--- config.mk ---
export PLATFORM = ihp-sg13g2
export DESIGN_NAME = machine_pattern_detect
export DESIGN_NICKNAME = d
export VERILOG_FILES = /design/src/rtl/machine_pkg.sv /design/src/rtl/machine_dff.sv /design/src/rtl/machine_pd_history.sv /design/src/rtl/machine_pattern_detect.sv
export SDC_FILE = /design/constraint.sdc
export NUM_CORES = 1
export LEC_CHECK = 0
export BUFFER_PORTS_ARGS = -buffer_cell sg13g2_buf_2
export CORE_AREA = 24 24 87 90
export CTS_BUF_LIST = sg13g2_buf_2 sg13g2_buf_4 sg13g2_buf_8
export DETAILED_ROUTE_END_ITERATION = 7
export DIE_AREA = 0 0 111 114
export GPL_TIMING_DRIVEN = 0
export PLACE_DENSITY = 0.68
export REMOVE_ABC_BUFFERS = 1
export SLEW_MARGIN = 20
export SYNTH_ARGS = -nofsm -noshare
export SYNTH_HDL_FRONTEND = slang
export SYNTH_SLANG_ARGS = --single-unit
--- constraint.sdc ---
create_clock -name CLK -period 1.29 [get_ports CLK]
set_input_delay 0.129 -clock CLK [delete_from_list [all_inputs] [get_ports CLK]]
set_output_delay 0.129 -clock CLK [all_outputs]
set_load 0.01 [all_outputs]
--- src/rtl/machine_pkg.sv ---
// rtl/machine_pkg.sv - shared helpers and parameter checks for the pattern detector

`ifndef MACHINE_PKG_SV
`define MACHINE_PKG_SV

// Stops elaboration when a parameter lies outside its legal range.
`define MACHINE_RANGE_CHECK(label, val, lo, hi) \
  if (((val) < (lo)) || ((val) > (hi))) begin : label \
    $error("machine: parameter value %0d outside legal range %0d..%0d", (val), (lo), (hi)); \
  end

package machine_pkg;

  // Width needed to hold a fill count of 0..n.
  function automatic int s_w(input int n);
    return $clog2(n + 1);
  endfunction

  // Largest value held by a w-bit unsigned counter.
  function automatic int cnt_max(input int w);
    return (1 << w) - 1;
  endfunction

endpackage

`endif

--- src/rtl/machine_dff.sv ---
// rtl/machine_dff.sv - enabled register with asynchronous active-low reset to zero

module machine_dff #(
  parameter int W = 1
) (
  input  logic         clk_i,
  input  logic         rst_ni,
  input  logic         en_i,
  input  logic [W-1:0] d_i,
  output logic [W-1:0] q_o
);

  // Load d when enabled; clear immediately on reset.
  always_ff @(posedge clk_i or negedge rst_ni) begin
    if (!rst_ni) begin
      q_o <= '0;
    end else if (en_i) begin
      q_o <= d_i;
    end
  end

endmodule

--- src/rtl/machine_pd_history.sv ---
// rtl/machine_pd_history.sv - serial history shift register with saturating fill count

module machine_pd_history
  import machine_pkg::*;
#(
  parameter  int N   = 4,
  localparam int S_W = s_w(N)
) (
  input  logic           clk_i,
  input  logic           rst_ni,
  input  logic           en_i,
  input  logic           x_i,
  input  logic           clr_fill_i,
  output logic [N-1:0]   hist_o,
  output logic [S_W-1:0] s_o,
  output logic [N-1:0]   hist_nxt_o,
  output logic [S_W-1:0] s_nxt_o
);

  logic [S_W-1:0] s_d;

  // Post-shift values are exported so the compare sees the bit being sampled this edge;
  // s_nxt_o deliberately ignores clr_fill_i to keep the match path acyclic.
  assign hist_nxt_o = {hist_o[N-2:0], x_i};
  assign s_nxt_o    = (s_o == S_W'(N)) ? s_o : s_o + S_W'(1);
  assign s_d        = clr_fill_i ? '0 : s_nxt_o;

  machine_dff #(.W(N)) u_hist_reg (
    .clk_i  (clk_i),
    .rst_ni (rst_ni),
    .en_i   (en_i),
    .d_i    (hist_nxt_o),
    .q_o    (hist_o)
  );

  machine_dff #(.W(S_W)) u_fill_reg (
    .clk_i  (clk_i),
    .rst_ni (rst_ni),
    .en_i   (en_i),
    .d_i    (s_d),
    .q_o    (s_o)
  );

endmodule

--- src/rtl/machine_pattern_detect.sv ---
// rtl/machine_pattern_detect.sv - programmable N-bit serial pattern detector with match counter

module machine_pattern_detect
  import machine_pkg::*;
#(
  parameter  int N     = 4,
  parameter  int CNT_W = 8,
  localparam int S_W   = s_w(N)
) (
  input  logic             CLK,
  input  logic             RESET,
  input  logic             EN,
  input  logic             x,
  input  logic [N-1:0]     PATTERN,
  input  logic             OVERLAP,
  input  logic             CLR_CNT,
  output logic             F,
  output logic [S_W-1:0]   S,
  output logic [N-1:0]     HIST,
  output logic [CNT_W-1:0] COUNT,
  output logic             SAT
);

  `MACHINE_RANGE_CHECK(g_chk_n, N, 2, 16)
  `MACHINE_RANGE_CHECK(g_chk_cnt_w, CNT_W, 1, 16)

  localparam logic [CNT_W-1:0] CNT_TOP = CNT_W'(cnt_max(CNT_W));

  logic [N-1:0]     hist_nxt;
  logic [S_W-1:0]   s_nxt;
  logic             match;
  logic             f_q;
  logic [CNT_W-1:0] count_q;
  logic [CNT_W-1:0] count_d;
  logic             sat_q;

  // A match needs a full window of fresh bits equal to the current pattern.
  assign match = EN && (s_nxt == S_W'(N)) && (hist_nxt == PATTERN);

  machine_pd_history #(.N(N)) u_history (
    .clk_i      (CLK),
    .rst_ni     (RESET),
    .en_i       (EN),
    .x_i        (x),
    .clr_fill_i (match && !OVERLAP),
    .hist_o     (HIST),
    .s_o        (S),
    .hist_nxt_o (hist_nxt),
    .s_nxt_o    (s_nxt)
  );

  // Next match count: clear wins (keeping this edge's match), otherwise saturating increment.
  always_comb begin
    count_d = count_q;
    if (CLR_CNT) begin
      count_d = match ? CNT_W'(1) : '0;
    end else if (match && (count_q != CNT_TOP)) begin
      count_d = count_q + CNT_W'(1);
    end
  end

  // Register the match pulse, the count and its saturation flag together.
  always_ff @(posedge CLK or negedge RESET) begin
    if (!RESET) begin
      f_q     <= 1'b0;
      count_q <= '0;
      sat_q   <= 1'b0;
    end else begin
      f_q     <= match;
      count_q <= count_d;
      sat_q   <= (count_d == CNT_TOP);
    end
  end

  assign F     = f_q;
  assign COUNT = count_q;
  assign SAT   = sat_q;

endmodule

; ---- After elaboration in Yosys (flattened, before gate mapping)
; Cells that the tools add are included.
[op_classes]
reduce_logical = 5
addsub = 2
n_eq_ne = 5
mux = 5
[ops]
columns = cell, count
row1 = $mux 8, 2
row2 = $add 8x1->8 const B, 1
row3 = $eq 8x8->1 const B, 1
row4 = $ne 8x8->1 const B, 1
row5 = $eq 3x3->1 const B, 2
row6 = $mux 3, 2
row7 = $eq 4x4->1, 1
row8 = $logic_and 1x1->1, 4
row9 = $add 3x1->3 const B, 1
row10 = $logic_not 1->1, 1
row11 = $mux 1, 1
[totals]
word_cells = 22
ff_bits = 17
out_inout_bits = 17
in_bits = 10

; ---- Logic depth before layout (Yosys ltp)
[logic_depth]
ltp_word = 9
depth_mapped = 7
ltp_nobuf = 6

; ---- By module
; Synthesis repeated with hierarchy kept, for this count alone.
[unflattened]
cells_unflattened = 89
area_unflattened_um2 = 1634.8
[modules_own_cells]
columns = mod, seq_area_each_um2, area_per_inst_um2, cells_per_inst, instances
row1 = machine_pattern_detect, 489.9, 1027.0, 61, 1
row2 = machine_dff (u_history.u_hist_reg), 196.0, 268.5, 8, 1
row3 = machine_dff (u_history.u_fill_reg), 147.0, 201.4, 6, 1
row4 = machine_pd_history, 0.0, 137.9, 14, 1

; ---- Worst setup path before layout
; No wires, ideal clock.
[synth_path]
path_type = register to register
startpoint = register u_history.u_fill_reg.q_o[0]
endpoint = register sat_q (netlist: SAT)
slack_ns = 0.021
path_stages_with_launch = 6
synth_period_minus_slack_ns = 1.269
n_path_buf = 0
setup_time_ns = 0.135
required_ns = 1.155
t_arrival_ns = 1.134
path_cell_list = dfrbpq_1 nand3b_1 a221oi_1 nand4_1 xnor2_1 nor4_2
[synth_between]
elab_chain_cells = 9
word_cells_on_any_way = 11
classes_between = add/sub: 1 / eq/ne: 3 / mux: 4 / reduce/logical: 3
[synth_rtl]
columns = element, line_no
row1 = from (decl), machine_dff.sv:10  ; output logic [W-1:0] q_o
row2 = from (signal assigned), machine_dff.sv:18  ; q_o <= d_i;
row3 = $add 3x1->3 / $eq 3x3->1 (equally long branches), machine_pd_history.sv:25  ; assign s_nxt_o = (s_o == S_W'(N)) ? s_o : s_o + S_W'(1);
row4 = $mux 3 *, machine_pd_history.sv:25
row5 = $eq 3x3->1 *, machine_pattern_detect.sv:38  ; assign match = EN && (s_nxt == S_W'(N)) && (hist_nxt == PATTERN);
row6 = $logic_and 1x1->1 * (2 in series), machine_pattern_detect.sv:38
row7 = $logic_and 1x1->1, machine_pattern_detect.sv:57  ; end else if (match && (count_q != CNT_TOP)) begin
row8 = $mux 8, machine_pattern_detect.sv:57
row9 = $mux 8 *, machine_pattern_detect.sv:55  ; if (CLR_CNT) begin
row10 = $eq 8x8->1 *, machine_pattern_detect.sv:71  ; sat_q <= (count_d == CNT_TOP);
row11 = to (signal assigned), machine_pattern_detect.sv:71
row12 = to (decl), machine_pattern_detect.sv:35  ; logic sat_q;
; Every way passes the cells marked *; elsewhere a longest branch is shown, timed or not.
; A chain may end at the register's enable or synchronous reset.

; ---- Worst setup path after layout
[layout_path]
startpoint = register u_history.u_fill_reg.q_o[1]
endpoint = register count_q[2] (netlist: COUNT[2])
[layout_between]
elab_chain_cells = 8
word_cells_on_any_way = 9
classes_between = add/sub: 1 / eq/ne: 2 / mux: 3 / reduce/logical: 3
[layout_rtl]
columns = element, line_no
row1 = $add 3x1->3 / $eq 3x3->1 (equally long branches), machine_pd_history.sv:25
row2 = $mux 3 *, machine_pd_history.sv:25
row3 = $eq 3x3->1 *, machine_pattern_detect.sv:38
row4 = $logic_and 1x1->1 * (2 in series), machine_pattern_detect.sv:38
row5 = $logic_and 1x1->1 *, machine_pattern_detect.sv:57
row6 = $mux 8 *, machine_pattern_detect.sv:57
row7 = $mux 8 *, machine_pattern_detect.sv:55
row8 = named net count_d[2], machine_pattern_detect.sv:34  ; logic [CNT_W-1:0] count_d;
row9 = to (signal assigned), machine_pattern_detect.sv:70  ; count_q <= count_d;
row10 = to (decl), machine_pattern_detect.sv:33  ; logic [CNT_W-1:0] count_q;
; The timed path passes the listed nets; every way through them passes the cells marked *.

==> results.py <==
metrics = {
    "synth": {
        "ys_types": 25,
        "avgSynthCellArea_um2": 18.14,
        "ys_seq_area_share_pct": 52.76,
        "ys_ff_latch": 17,
        "synth_cells": 87,
        "ys_warn_count": 1,
        "syn_area_um2": 1579,
    },
    "critical_path": {
        "rrSetupSlack_ns": 0.03,
        "crit_chain": "nand2b_1 > a221oi_1 > buf_2 > buf_1 > buf_1 > nand4_1 > xor2_1 > nor2_1",
        "cp_common_cell": "buf_1",
        "crit_arrival_ns": 1.33,
        "r2r_end": "COUNT[2]",
        "crit-reg2reg-launch": "u_history.u_fill_reg.q_o[1]",
        "critPathMaxFanout": 5,
        "startpoint_type": "register",
        "reg2reg_depth": 8,
        "required_ns": 1.36,
        "slowest_delay_ns": 0.21,
        "critical_path_class": "register to register",
        "cp_slowest_cell": "dfrbpq_2",
        "end_kind": "register",
    },
    "timing": {
        "max_freq_mhz": 794.3,
        "fin_skew_ns": 0.006186,
        "worst_pin_slew_ns": 0.2255,
        "post-route-period-util_pct": 97.60,
        "drv_slew": 0,
        "hold_violations": 0,
        "relSlewSlack_pct": 91.01,
        "drv_fanout": 0,
        "setup_tns_ns": 0,
        "whs_ns": 0.07642,
        "period_needed_ns": 1.259,
        "layout_setup_ws_ns": 0.03101,
        "finalSetupViolations": 0,
    },
    "power_and_ir_drop": {
        "p_leak_uw": 0.1197,
        "peakVddDrop_v": 0.005353,
        "pwr_density_cell_nw_per_um2": 648.6,
    },
    "floorplan": {
        "rows": 16,
        "initial_core_util_pct": 41.51,
        "die_area_um2": 12650,
        "die_x_um": 111,
        "boundaryPins": 27,
        "core_area_um2": 3803,
        "tap_cells": 0,
        "die_y_um": 114,
    },
    "global_routing": {
        "grt_pass1_wl_um": 5227,
        "grt_overflow": 0,
        "first_global_vias": 796,
        "antenna_found_initial": 0,
        "grt_usage_pct": 3.993,
        "grt_max_degree": 9,
    },
    "clocking": {
        "cts.path.max_buffers": 2,
        "clk_pin_slew_worst_paths_ns": 0.06,
        "insertion_delay_ns": 0.20,
        "clock-sinks": 17,
        "cts_root_buffer": "buf_2",
        "cts.hold.buffers_added": 0,
        "cts_inserted_buffers": 5,
        "cts_max_level": 2,
        "cts_tree": "built",
    },
    "drt": {
        "drtIter0Drc": 68,
        "wl_metal4_um": 44,
        "wl_um": 3366,
        "routed.top_layer": "Metal5",
        "antenna_left": 0,
        "wl_metal2_um": 1663,
        "wl_per_cell_um": 24.75,
        "vias": 749,
        "via_per_inst": 5.507,
        "first_pass_iters": 4,
        "drc_errors": 0,
        "wl_metal3_um": 1644,
    },
    "finish": {
        "n_fill_cell": 233,
        "fin_area_um2": 2010,
        "antenna_cells": 0,
        "final_common_cell": "buf_2",
        "synthToLayoutAreaGrowth_pct": 27.36,
        "fin_nets": 145,
        "final_cell_mix": "buf_2, buf_1, dfrbpq_1",
        "drive_gt1_share_pct": 33.82,
    },
    "placement": {
        "port_buffers": 26,
        "pre_cts_ws_ns": -0.1501,
        "place_area_um2": 1827,
        "gp_routability_congestion": 0.5060,
        "dp.final_hpwl_um": 2511,
    },
    "worst_hold_path": {
        "hold_path_depth": 2,
        "hp-start": "CLR_CNT",
        "hold_class": "primary input to register",
        "hold_path_end": "COUNT[3]",
    },
    "status": {
        "status": "finished clean",
    },
    "flow_run": {
        "drv_cap": 0,
    },
}
==> cells in the mapped netlist <==
cell type | count | area [µm²]
a221oi_1 | 1 | 14.52
nor4_1 | 1 | 10.89
or2_1 | 1 | 9.072
and4_1 | 2 | 29.03
and4_2 | 1 | 16.33
buf_2 | 1 | 9.072
nand3_1 | 2 | 18.14
xor2_1 | 6 | 87.09
inv_1 | 6 | 32.66
or3_2 | 2 | 29.03
o21ai_1 | 4 | 36.29
nor3_1 | 3 | 27.22
nand2_1 | 8 | 58.06
nor4_2 | 2 | 43.55
xnor2_1 | 2 | 29.03
nand3b_1 | 1 | 12.70
nor2_1 | 7 | 50.80
mux2_1 | 5 | 90.72
nand2b_1 | 2 | 18.14
a21oi_1 | 8 | 72.58
and3_1 | 1 | 12.70
and2_1 | 1 | 9.072
dfrbpq_1 | 17 | 832.8
nand4_1 | 2 | 21.77
buf_1 | 1 | 7.258
==> power breakdown <==
part,switching [µW],internal [µW]
Combinational,115,126
Clock,123,83.8
Sequential,50.1,806
Total,288,1020
==> layer usage <==
| layer | vias up | global-route usage [%] |
|---|---|---|
| Metal1 | 410 | - |
| Metal2 | 326 | 9.873 |
| Metal3 | 10 | 6.536 |
| Metal4 | 3 | 0 |
| Metal5 | - | 0 |
==> worst max path at each step <==
stage	start	endpoint	slack (ns)	cells past startpoint
4_1_cts	u_history.u_fill_reg.q_o[2]	SAT	0.02	7
3_5_place_dp	u_history.u_fill_reg.q_o[0]	SAT	-0.15	5
2_1_floorplan	u_history.u_fill_reg.q_o[0]	SAT	0.02	5
6_report	u_history.u_fill_reg.q_o[1]	COUNT[2]	0.03	8
3_3_place_gp	u_history.u_fill_reg.q_o[0]	SAT	-0.13	5
5_1_grt	u_history.u_fill_reg.q_o[1]	COUNT[2]	-0.02	8
==> state kept, by name, indices dropped and copies added, names as in the netlist <==
signal                    flops
F                             1
SAT                           1
COUNT                         8
u_history.u_hist_reg.q_o      4
u_history.u_fill_reg.q_o      3
==> what timing repair did <==
action                                  4_1_cts  5_1_grt
endpoints found under the setup margin        6        5
resized for setup                             3        6
setup buffers                                 4        9
pin swaps                                     2        6
==> area by class of cell <==
class                           count  area (µm²)  area share, %
Clock buffer                        5       45.36          2.256
Clock inverter                      3       16.33         0.8123
Inverter                            6       34.47          1.715
Multi-Input combinational cell     62       704.0          35.02
Sequential cell                    17       841.9          41.88
Timing Repair Buffer               43       368.3          18.32
==> logic make-up (layout without fill, tap and decap cells) <==
group / count (synthesis) / in the layout / share of synthesized area [%]
compound gates: 13 / 13 / 7.816
xor+xnor: 8 / 8 / 7.356
buf+inv: 8 / 57 / 3.103
flops: 17 / 17 / 52.76
mux: 5 / 5 / 5.747
simple gates: 36 / 36 / 23.22
==> worst max-delay path: cells and delay by family, from the launching register on <==
family,cells,cell delay [ns]
simple gates,3,0.31
buf+inv,3,0.28
flops,1,0.21
compound gates,1,0.20
xor+xnor,1,0.14
==> per-stage QoR <==
| step | util [%] | total power, µW | cells |
|---|---|---|---|
| after global placement | 47.28 | 1054 | 111 |
| after detailed placement | 48.04 | 1066 | 115 |
| after CTS | 50.81 | 1280 | 127 |
| after global routing | 52.86 | 1362 | 136 |
| final | 52.86 | 1304 | 136 |
| after floorplan | - | 961.8 | 85 |
Power figures use the tool's default switching activity.
